**src/rtl/debounce_edge.sv**
```systemverilog
// Per-bit debouncer with rise/fall pulse outputs.
// Each channel publishes a new level only after the input has disagreed with
// the published level for p_STABLE_CYCLES consecutive clocks. A single
// agreeing sample restarts the count. Inputs must already be synchronized
// to i_clk.
module debounce_edge #(
    parameter int p_WIDTH         = 1,
    parameter int p_STABLE_CYCLES = 16,
    parameter int p_CNT_WIDTH     = 16
) (
    input  logic               i_clk,
    input  logic               i_rst_n,
    input  logic [p_WIDTH-1:0] iv_input,
    output logic [p_WIDTH-1:0] ov_state,
    output logic [p_WIDTH-1:0] ov_rise,
    output logic [p_WIDTH-1:0] ov_fall
);

    // Largest count the stability counter can represent plus one.
    localparam longint LP_CNT_SPAN = longint'(1) << p_CNT_WIDTH;

    // Terminal count: reaching it on a differing sample accepts the new level.
    // Counting starts at 0 on the first differing sample, so the counter never
    // needs to hold a value above p_STABLE_CYCLES-1.
    localparam logic [p_CNT_WIDTH-1:0] LP_LAST = p_CNT_WIDTH'(p_STABLE_CYCLES - 1);

    generate
        if (p_STABLE_CYCLES < 1 || longint'(p_STABLE_CYCLES) > LP_CNT_SPAN) begin : g_bad_param
            $error("debounce_edge: p_STABLE_CYCLES must lie in 1..2**p_CNT_WIDTH");
        end
    endgenerate

    genvar gi;
    generate
        for (gi = 0; gi < p_WIDTH; gi++) begin : g_chan
            logic [p_CNT_WIDTH-1:0] cnt_q, cnt_d;
            logic                   state_q, state_d;
            logic                   rise_q, rise_d;
            logic                   fall_q, fall_d;

            // Next-state: clear the count on agreement, advance it on
            // disagreement, and accept the new level at the terminal count.
            always_comb begin
                cnt_d   = '0;
                state_d = state_q;
                rise_d  = 1'b0;
                fall_d  = 1'b0;
                if (iv_input[gi] != state_q) begin
                    if (cnt_q == LP_LAST) begin
                        state_d = iv_input[gi];
                        rise_d  = iv_input[gi];
                        fall_d  = ~iv_input[gi];
                    end else begin
                        cnt_d = cnt_q + 1'b1;
                    end
                end
            end

            // Channel registers; reset discards any partial count immediately.
            always_ff @(posedge i_clk or negedge i_rst_n) begin
                if (!i_rst_n) begin
                    cnt_q   <= '0;
                    state_q <= 1'b0;
                    rise_q  <= 1'b0;
                    fall_q  <= 1'b0;
                end else begin
                    cnt_q   <= cnt_d;
                    state_q <= state_d;
                    rise_q  <= rise_d;
                    fall_q  <= fall_d;
                end
            end

            assign ov_state[gi] = state_q;
            assign ov_rise[gi]  = rise_q;
            assign ov_fall[gi]  = fall_q;
        end
    endgenerate

endmodule
```
**config.mk**
```make
export PLATFORM = asap7
export DESIGN_NAME = debounce_edge
export DESIGN_NICKNAME = d
export VERILOG_FILES = /design/src/rtl/debounce_edge.sv
export SDC_FILE = /design/constraint.sdc
export NUM_CORES = 1
export LEC_CHECK = 0
export ABC_AREA = 1
export BUFFER_PORTS_ARGS = -buffer_cell BUFx2_ASAP7_75t_R
export CAP_MARGIN = 20
export CORE_MARGIN = 1.2
export CORE_UTILIZATION = 60
export CORNER = TC
export CTS_CLUSTER_SIZE = 14
export DETAILED_ROUTE_END_ITERATION = 10
export PLACE_DENSITY = 0.79
export SLEW_MARGIN = 10
export SYNTH_ARGS = -nofsm -noshare
export SYNTH_HDL_FRONTEND = slang
export SYNTH_SLANG_ARGS = --single-unit
```
**constraint.sdc**
```tcl
# times in ps, capacitances in fF
create_clock -name i_clk -period 240 [get_ports i_clk]
set_input_delay 72 -clock i_clk [delete_from_list [all_inputs] [get_ports i_clk]]
set_output_delay 72 -clock i_clk [all_outputs]
set_load 1 [all_outputs]
```
Word-level counts from Yosys, hierarchy flattened
Index checks and enable logic that the tools add are counted.
{"block": "word_totals", "word_cells": 15, "ff_bits": 19}
{"block": "classes", "n_eq_ne": 2, "reduce_logical": 1, "n_addsub": 1, "n_bitwise": 1, "mux": 6}
{"cell": "$mux W16", "count": 2}
{"cell": "$add A16 B1 Y16 const B", "count": 1}
{"cell": "$eq A16 B4 Y1 const B", "count": 1}
{"cell": "$mux W1", "count": 4}
{"cell": "$reduce_and A2 Y1", "count": 1}
{"cell": "$ne A1 B1 Y1", "count": 1}
{"cell": "$not A1 Y1", "count": 1}

Longest topological paths before layout
Gate-level depths: netlist of the first run.
{"block": "depth", "depth_word": 3, "depth_mapped": 6, "mapped_depth_nobuf": 6}

Worst setup path after synthesis of the first run
Ideal clock, no wire load.
{"block": "synth_path", "path_kind": "register to register", "from": "register g_chan[0].cnt_q[0]", "to": "register g_chan[0].cnt_q[10]", "setup_time_ps": 18.9, "path_slack_ps": 31.0, "path_stages_with_launch": 6, "period_less_slack_ps": 209.0, "t_arrival_ps": 190.1, "cell_sequence": "DFFASRHQNx1 -> NOR2x2 -> NAND2x2 -> NOR2x2 -> AO21x2 -> NOR2x2"}
{"block": "synth_between", "elab_chain_len": 3, "elab_cells_between_ends": 4}
{"element": "start, declared", "line": "36", "text": "logic [p_CNT_WIDTH-1:0] cnt_q, cnt_d;"}
{"element": "start signal, assigned", "line": "67", "text": "cnt_q <= cnt_d;"}
{"element": "$add A16 B1 Y16 / $eq A16 B4 Y1 (equally long branches)", "line": "54, 49"}
{"element": "$mux W16 *", "line": "49", "text": "if (cnt_q == LP_LAST) begin"}
{"element": "$mux W16 *", "line": "48", "text": "if (iv_input[gi] != state_q) begin"}
{"element": "net g_chan[0].cnt_d[10]", "line": "36"}
The timed path passes the listed nets; every way through them passes the cells marked *.
A chain may end at the register's enable or synchronous reset.

Worst setup path after layout of the first run
{"block": "layout_path", "from": "register g_chan[0].state_q (netlist: ov_state)", "to": "output ov_state"}
{"element": "start, declared", "line": "37", "text": "logic state_q, state_d;"}
{"element": "start signal, assigned", "line": "68", "text": "state_q <= state_d;"}
{"element": "end, declared", "line": "14", "text": "output logic [p_WIDTH-1:0] ov_state,"}
No word-level cell between the ends.

==> results of run 1 <==
==> layer usage <==
metal | up-vias | global-route usage [%]
M7 | - | 0
M3 | 44 | 11.90
M6 | 0 | 0
M1 | 441 | -
M5 | 0 | 1.977
M4 | 7 | 1.653
M2 | 595 | 12.70
==> cells by family after synthesis <==
kind of cell	synth area share, %
buffers and inverters	5.763
and+or+nand+nor	40.91
AOI/OAI and AO/OA	12.09
xor gates and xnor gates	0.8929
DFF	40.10
other	0.2435
==> power by group <==
part | switching [W] | leakage (nW) | internal [W] | total [W]
Clock | 0.0000297 | 0.512 | 0.0000303 | 0.0000600
Combinational | 0.00000941 | 10.1 | 0.00000394 | 0.0000134
Sequential | 0.00000201 | 2.78 | 0.0000546 | 0.0000567
==> area by class of cell <==
class	count	area share (%)
tie	19	4.037
tap	38	5.382
timing repair buffer	6	2.195
sequential	19	34.99
clock buffer	4	2.054
inverter	19	4.320
multi-input combinational	93	47.03
==> cells in the final DEF (no fill, tap or decap) <==
master       count
NOR2x1          22
AO21x1           3
BUFx10           1
OAI21x1          4
NOR3x1           1
TIEHIx1         19
OA21x2           2
DFFASRHQNx1     19
AO21x2           3
INVx1           17
BUFx2            8
AOI21x1          8
AND2x2           2
NAND3x1          1
INVx2            1
OR2x6            1
NOR2x2           9
AND3x1           7
XNOR2x2          1
NAND2x1         24
AND2x4           2
NAND2x2          3
BUFx3            1
INVx4            1
==> how the worst max path moves through the flow <==
stage | startpoint | endpoint | slack (ps) | cells after the start
2_1_floorplan | g_chan[0].cnt_q[0]$_DFF_PN0_ | g_chan[0].cnt_q[10]$_DFF_PN0_ | 31 | 5
3_3_place_gp | g_chan[0].cnt_q[0]$_DFF_PN0_ | g_chan[0].cnt_q[14]$_DFF_PN0_ | 18 | 5
3_5_place_dp | g_chan[0].cnt_q[0]$_DFF_PN0_ | g_chan[0].cnt_q[10]$_DFF_PN0_ | 16 | 5
4_1_cts | ov_state$_DFFE_PN0P_ | ov_state | 6 | 2
5_1_grt | ov_state$_DFFE_PN0P_ | ov_state | 0.5 | 2
6_report | ov_state$_DFFE_PN0P_ | ov_state | 6 | 2
==> metrics by stage <==
stage	hold WS, ps	instances
2_1_floorplan	50.84	151
3_3_place_gp	73.74	194
3_5_place_dp	74.26	194
4_1_cts	29.08	198
5_1_grt	26.73	198
6_report	27.58	198
==> registers in the layout (all words and copies together), names as in the netlist <==
signal and flops:
g_chan.cnt_q 16, ov_fall 1, ov_state 1, ov_rise 1
==> critical path: cells and delay by family, from the launching register on <==
kind | cells | cell delay (ps)
flip-flops | 1 | 73
buffers and inverters | 2 | 42
==> impl_results.md, run 1 <==
* DR top layer: M5
* Util after Layout at 74.32%
* Avg WL per Cell at 1.288 µm
* Max H-tree Level at 1
* Yosys reg bits at 19
* Total number of vias at 1,087
* Total power at 0.0001300 W
* Leak at 13.41 nW
* Hold_buf cts at 0
* Top cell type's share of synthesized area at 40.10%
* Leading area contributor after synthesis: DFFASRHQNx1
* CP required at 168 ps
* Design Area, Final at 20.59 µm²
* CTS Buf Count at 3
* Worst-margin pin slew at 83.81 ps
* Layout cell share with drive strength beyond 1 at 21.88%
* Synth top area cells: DFFASRHQNx1 (40%), NAND2x1 (12%), NOR2x1 (11%), NOR2x2 (7.3%), AOI21x1 (5.2%)
* Post-Synthesis Cells at 133
* Final Max Tran Viols at 0
* Worst path slowest cell: DFFASRHQNx1
* Die area at 61.95 µm²
* Multi-input logic area at 9.681 µm²
* Setup Skew at 4.176 ps
* Yosys warning total at 1
* Peak supply drop at 3156 µV
* Resize count post-CTS at 0
* Final Critical Period at 234.3 ps
* Layout area overhead at 14.61%
* Reg2Reg Setup Slack at 7 ps
* Worst-Skew Late Latency at 47 ps
* CTS clk-pin slew, worst paths at 34 ps
* DP HPWL at 204.5 µm
* Largest net degree at the start of global routing at 20
* Die width at 7.871 µm
* Cell variety after synth at 22
* Clock Tree Root: BUFx2
* Post-DP Area at 20.16 µm²
* Most common cell in the netlist: NAND2x1
* PwrDens at 6315 mW/mm²
* Synthesized area at 17.96 µm²
* Port bufs at 5
* Core outline area at 27.70 µm²
* Worst reg2reg path depth at 5
* Initial DRC count at 6
* Commonest cells post-synth: NAND2x1 (24), NOR2x1 (22), DFFASRHQNx1 (19), INVx1 (17), NOR2x2 (9)
* Vias in the first global route at 1,019
* Setup crit end kind: primary output
* CTS tree: built
* Setup TNS at 0 ps
* Max clock buf depth at 2
* First-pass GRT wire length at 448 µm
* Placement Setup Slack at 15.76 ps
* Chip height at 7.871 µm
* # fillers at 151
* DRT M2 WL at 97 µm
* Detail Route Antenna Nets at 0
* Fin. Hold Viols at 0
* RSZ-0062 raised after global routing: no
* Global Route Usage Sum at 5.782%
* DRC at 0
* Final Cycle Share at 97.61%
* Seq. cell area at 7.203 µm²
* # rows at 19
* Post-CTS setup buffer count at 0
* Asr flop ratio synth at 100.0%
* Overflow after GRT at 0
* Fmax at 4.269 GHz
* Critical Path AT at 162 ps
* # diodes at 0
* Register area share after synthesis at 40.10%
* Final RePlAce weighted congestion at 0.4841
* DR WL M4 at 20 µm
* Clock sinks at 19
* Worst Setup Path Type: reg -> out
* Cell Chain, Critical Path: INVx2 > BUFx2
* R2R Path End: g_chan[0].cnt_q[10]$_DFF_PN0_
* Drt first pass iters at 2
* Worst Path Max Fanout at 3
* Drt via density at 5.490
* # IOs at 6
* Startpoint Class: flop
* NumNets Final at 164
* M3 Routed Length at 131 µm
* Prevailing post-synth register cell: DFFASRHQNx1
* Worst min path class: in -> async
* Effective utilization at floorplan at 64.84%
* Synthesized area per cell at 0.1351 µm²
* Max incr delay on CP at 73 ps
* Routed wire length at 255 µm
* Final setup fails at 0
* Max-cap violations at 0
* Post-route setup slack at 5.743 ps
* Max_slew headroom at 73.81%
* Worst reg2reg path startpoint: g_chan[0].cnt_q[0]$_DFF_PN0_
* Outcome: completed
Note: power is estimated with default switching activity, not from simulation.
==> run 2, diff against run 1 <==
==> constraint.sdc (replaced) <==
# times in ps, capacitances in fF
create_clock -name i_clk -period 260 [get_ports i_clk]
set_input_delay 78 -clock i_clk [delete_from_list [all_inputs] [get_ports i_clk]]
set_output_delay 78 -clock i_clk [all_outputs]
set_load 1 [all_outputs]
==> run 2 against run 1 <==
First-iteration DRC count shrank 50%. Via count grew 1.2%. Critical path depth is the same. Largest power group unchanged. Sequential cell count is the same. Critical endpoint unchanged. Setup slack gained 14 ps.
==> impl_results.md, run 2 (synthesized netlist as in run 1, its figures left out) <==
* Outcome: completed
* Avg WL per Cell at 1.305 µm
* Fin. Hold Viols at 0
* Worst reg2reg path depth at 5
* Worst-Skew Late Latency at 46 ps
* Clock sinks at 19
* Worst-margin pin slew at 81.65 ps
* First-pass GRT wire length at 457 µm
* M3 Routed Length at 134 µm
* Final Critical Period at 240.5 ps
* Layout area overhead at 14.12%
* Setup Skew at 4.642 ps
* Top reg by flops: g_chan.cnt_q
* CTS clk-pin slew, worst paths at 34 ps
* DRC at 0
* DR WL M4 at 15 µm
* Fmax at 4.158 GHz
* DRT M2 WL at 104 µm
* Critical Path AT at 163 ps
* Placement Setup Slack at 35.36 ps
* CTS tree: built
* DP HPWL at 205.3 µm
* Final Cycle Share at 92.51%
* Max clock buf depth at 2
* Drt via density at 5.584
* NumNets Final at 163
* RSZ-0062 raised after global routing: no
* Startpoint Class: flop
* Hold_buf cts at 0
* # rows at 19
* Setup TNS at 0 ps
* Stages on the worst setup path at 2
* Total number of vias at 1,100
* Final Max Tran Viols at 0
* Most common cell after layout, fill and taps aside: NAND2x1
* Initial DRC count at 3
* Layout cell share with drive strength beyond 1 at 21.38%
* Resize count post-CTS at 0
* Vias in the first global route at 1,065
* Final RePlAce weighted congestion at 0.4871
* # fillers at 152
* Routed wire length at 257 µm
* Max H-tree Level at 1
* Die width at 7.871 µm
* PwrDens at 5828 mW/mm²
* Kind of cell adding the most delay to the critical path: flip-flops
* Number of flip-flops in the largest register at 16
* Worst Path Max Fanout at 3
* Chip height at 7.871 µm
* # diodes at 0
* Worst min path class: in -> async
* Port bufs at 5
* Largest net degree at the start of global routing at 20
* Leak at 13.20 nW
* Detail Route Antenna Nets at 0
* # IOs at 6
* Clock Tree Root: BUFx2
* Effective utilization at floorplan at 64.84%
* Final setup fails at 0
* Max incr delay on CP at 74 ps
* CP required at 182 ps
* Die area at 61.95 µm²
* Worst Setup Path Type: reg -> out
* CTS Buf Count at 3
* Total power at 0.0001195 W
* Most frequent cells in the layout: NAND2x1 (24), NOR2x1 (22), DFFASRHQNx1 (19), TIEHIx1 (19), INVx1 (17)
* Max-cap violations at 0
* Drt first pass iters at 3
* Cell Chain, Critical Path: INVx2 > BUFx2
* Core outline area at 27.70 µm²
* Global Route Usage Sum at 5.827%
* Max_slew headroom at 74.48%
* Post-route setup slack at 19.48 ps
* Buf/Inv on CP at 2
* Reg2Reg Setup Slack at 29 ps
* Worst path slowest cell: DFFASRHQNx1
* Peak supply drop at 3173 µV
* Post-CTS setup buffer count at 0
* Setup crit end kind: primary output
* Overflow after GRT at 0
run 2: cell count changes in the layout (fill, tap and decap cells not counted), sizes merged:
cell	delta
BUF	-1
run 2: metal layers:
metal  GRT usage [%]  up-vias  part of all wire [%]
M1                 -      439                     -
M2             13.17      610                    40
M3             12.26       45                    52
M4             1.446        6                   5.8
M5             1.412        0                   1.2
M6                 0        0                     0
M7                 0        -                     0
run 2: through the flow:
stage / util [%] / cells / cell area (µm²) / hold WS, ps
3_3_place_gp: 72.47 / 193 / 20.08 / 73.55
4_1_cts: 74.00 / 197 / 20.50 / 35.39
2_1_floorplan: - / 151 / 18.75 / 56.84
5_1_grt: 74.00 / 197 / 20.50 / 33.84
6_report: 74.00 / 197 / 20.50 / 34.21
3_5_place_dp: 72.47 / 193 / 20.08 / 75.91
run 2: area by class of cell:
class | count | area (µm²) | area share [%]
timing repair buffer | 5 | 0.3645 | 1.778
tap | 38 | 1.108 | 5.405
multi-input combinational | 93 | 9.681 | 47.23
tie | 19 | 0.8311 | 4.054
inverter | 19 | 0.8894 | 4.339
sequential | 19 | 7.203 | 35.14
clock buffer | 4 | 0.4228 | 2.063
run 2: worst reg2reg max path, delay by kind of cell (launching register included):
kind,cells,stage delay [ps]
flip-flops,1,86
AND/OR/NAND/NOR,4,94
AO/OA/AOI/OAI,1,35
run 2: path summary, 6_finish.rpt:
| kind | startpoint | end |
|---|---|---|
| setup / recovery | ov_state$_DFFE_PN0P_ | ov_state |
| hold / removal | i_rst_n | g_chan[0].cnt_q[1]$_DFF_PN0_ |
| setup reg to reg | g_chan[0].cnt_q[0]$_DFF_PN0_ | g_chan[0].cnt_q[10]$_DFF_PN0_ |
| hold reg to reg | ov_state$_DFFE_PN0P_ | ov_state$_DFFE_PN0P_ |
| max in group asynchronous | i_rst_n | g_chan[0].cnt_q[9]$_DFF_PN0_ |
| min in group i_clk | iv_input | ov_state$_DFFE_PN0P_ |
run 2: power breakdown:
part,internal [W],switching [W],leakage [nW]
clock,0.0000280,0.0000268,0.512
combinational,0.00000363,0.00000876,9.91
sequential,0.0000504,0.00000185,2.78
total,0.0000821,0.0000374,13.2
==> run 3, diff against run 2 <==
--- a/config.mk
+++ b/config.mk
@@ -14,6 +14,7 @@
 export CTS_CLUSTER_SIZE = 14
 export DETAILED_ROUTE_END_ITERATION = 10
 export PLACE_DENSITY = 0.79
+export RECOVER_POWER = 100
 export SLEW_MARGIN = 10
 export SYNTH_ARGS = -nofsm -noshare
 export SYNTH_HDL_FRONTEND = slang
==> run 3 against run 2 <==
Sequential share of layout area is 0.51 points higher. Sequential power about the same. Count of clock-buffer cells in the layout is the same. Cell area shrank 1.4%. Die area unchanged. Global-route usage unchanged. Non-clock buffer count stayed put. Critical path type unchanged.
==> impl_results.md, run 3 (synthesized netlist as in run 1, its figures left out) <==
* Seq. cell area at 7.203 µm²
* Stages on the worst setup path at 2
* Post-CTS setup buffer count at 0
* DR WL M4 at 14 µm
* # IOs at 6
* Pint at 0.00008176 W
* Clock Tree Root: BUFx2
* DP HPWL at 205.3 µm
* CTS clk-pin slew, worst paths at 34 ps
* CTS Buf Count at 3
* Chip height at 7.871 µm
* Cells after DPL at 193
* Fin. Hold Viols at 0
* Worst-Skew Late Latency at 46 ps
* # rows at 19
* DRT M2 WL at 105 µm
* Worst Setup Path Type: reg -> out
* Max H-tree Level at 1
* Peak supply drop at 3170 µV
* Worst Path Max Fanout at 3
* Routed wire length at 259 µm
* Core outline area at 27.70 µm²
* Drt via density at 5.624
* Fin cells at 197
* Critical Path AT at 168 ps
* Kind of cell adding the most delay to the critical path: flip-flops
* NumNets Final at 163
* Die area at 61.95 µm²
* Total number of vias at 1,108
* Switching Share at 31.02%
* # diodes at 0
* Hold_buf cts at 0
* Final Cycle Share at 94.66%
* Number of flip-flops in the largest register at 16
* Outcome: completed
* Layout area overhead at 12.50%
* Combinational Power Share at 10.0%
* Worst reg2reg path startpoint: g_chan[0].cnt_q[0]$_DFF_PN0_
* Max incr delay on CP at 71 ps
* Top reg by flops: g_chan.cnt_q
* Setup Skew at 4.580 ps
* Worst reg2reg path depth at 5
* Port bufs at 5
* Buf/Inv on CP at 2
* Multi-input logic area at 9.448 µm²
* Setup TNS at 0 ps
* Sequential share of power at 43.9%
* Most frequent cells in the layout: NAND2x1 (25), NOR2x1 (23), INVx1 (19), DFFASRHQNx1 (19), TIEHIx1 (19)
* Initial DRC count at 3
* Final setup fails at 0
* Startpoint Class: flop
* Fmax at 4.063 GHz
* # fillers at 155
* Reg2Reg Setup Slack at 17 ps
* Cell Chain, Critical Path: INVx1 > BUFx2
* Worst min path class: in -> async
* Worst path slowest cell: DFFASRHQNx1
* Resize count post-CTS at 0
* Drt first pass iters at 2
* M3 Routed Length at 135 µm
* Vias in the first global route at 1,065
* PwrDens at 5867 mW/mm²
* Detail Route Antenna Nets at 0
* Final Max Tran Viols at 0
* Final Critical Period at 246.1 ps
* Effective utilization at floorplan at 64.84%
* Max_slew headroom at 74.06%
* Layout cell share with drive strength beyond 1 at 18.87%
* Leak at 12.68 nW
* Most common cell after layout, fill and taps aside: NAND2x1
* Die width at 7.871 µm
* R2R Path End: g_chan[0].cnt_q[10]$_DFF_PN0_
* Avg WL per Cell at 1.315 µm
* DRC at 0
* CTS tree: built
* Final RePlAce weighted congestion at 0.4871
* CP required at 182 ps
* Setup crit end kind: primary output
* Util after Layout at 72.95%
* Switch Pwr at 0.00003678 W
* Overflow after GRT at 0
* Clock power frac at 46.1%
* Global Route Usage Sum at 5.827%
* RSZ-0062 raised after global routing: no
* Largest net degree at the start of global routing at 20
* First-pass GRT wire length at 457 µm
* Clock sinks at 19
* Max-cap violations at 0
* Worst-margin pin slew at 83.00 ps
* Total power at 0.0001186 W
* Max clock buf depth at 2
==> run 3: final cells by class <==
cell class	instances	share of cell area, %
flip-flops and latches	19	35.64
inverters	19	4.113
well taps	38	5.483
tie cells	19	4.113
multi-input cells	93	46.75
clock buffers	4	2.092
repair buffers	5	1.804
==> run 3: metrics by stage <==
stage               setup slack [ps]  area [µm²]  hold WS (ps)
detailed placement             35.36       20.08         75.91
finish                         13.90       20.21         34.67
global placement               36.79       20.08         73.55
CTS                            18.18       20.50         35.39
floorplan                      51.00       18.75         56.84
global route                   7.053       20.21         33.84
==> run 3: worst register-to-register path, stage by stage, from the launching register on <==
cell and delay (ps):
DFFASRHQNx1 81, NOR2x1 43, NAND2x2 30, NOR2x2 28, AO21x2 36, NOR2x2 9
==> run 3: power groups by stage <==
| stage | clock [W] | combinational, W | sequential (W) |
|---|---|---|---|
| finish | 0.0000546 | 0.0000119 | 0.0000520 |
| detailed placement | 0 | 0.0000123 | 0.0000541 |
| CTS | 0.0000559 | 0.0000123 | 0.0000523 |
| floorplan | 0 | 0.00000950 | 0.0000540 |
| global route | 0.0000585 | 0.0000126 | 0.0000520 |
| global placement | 0 | 0.0000122 | 0.0000541 |
==> run 3: how the worst max path moves through the flow <==
stage,from,slack [ps],end
2_1_floorplan,g_chan[0].cnt_q[0]$_DFF_PN0_,51,g_chan[0].cnt_q[10]$_DFF_PN0_
3_3_place_gp,iv_input,37,g_chan[0].cnt_q[0]$_DFF_PN0_
3_5_place_dp,iv_input,35,g_chan[0].cnt_q[4]$_DFF_PN0_
4_1_cts,ov_state$_DFFE_PN0P_,18,ov_state
5_1_grt,ov_state$_DFFE_PN0P_,7,ov_state
6_report,ov_state$_DFFE_PN0P_,14,ov_state
==> run 3: per-layer routing <==
layer | GRT usage, % | vias up | part of all wire, %
M6 | 0 | 0 | 0
M5 | 1.412 | 0 | 1.2
M7 | 0 | - | 0
M1 | - | 439 | -
M4 | 1.446 | 6 | 5.4
M3 | 12.26 | 45 | 52
M2 | 13.17 | 618 | 41
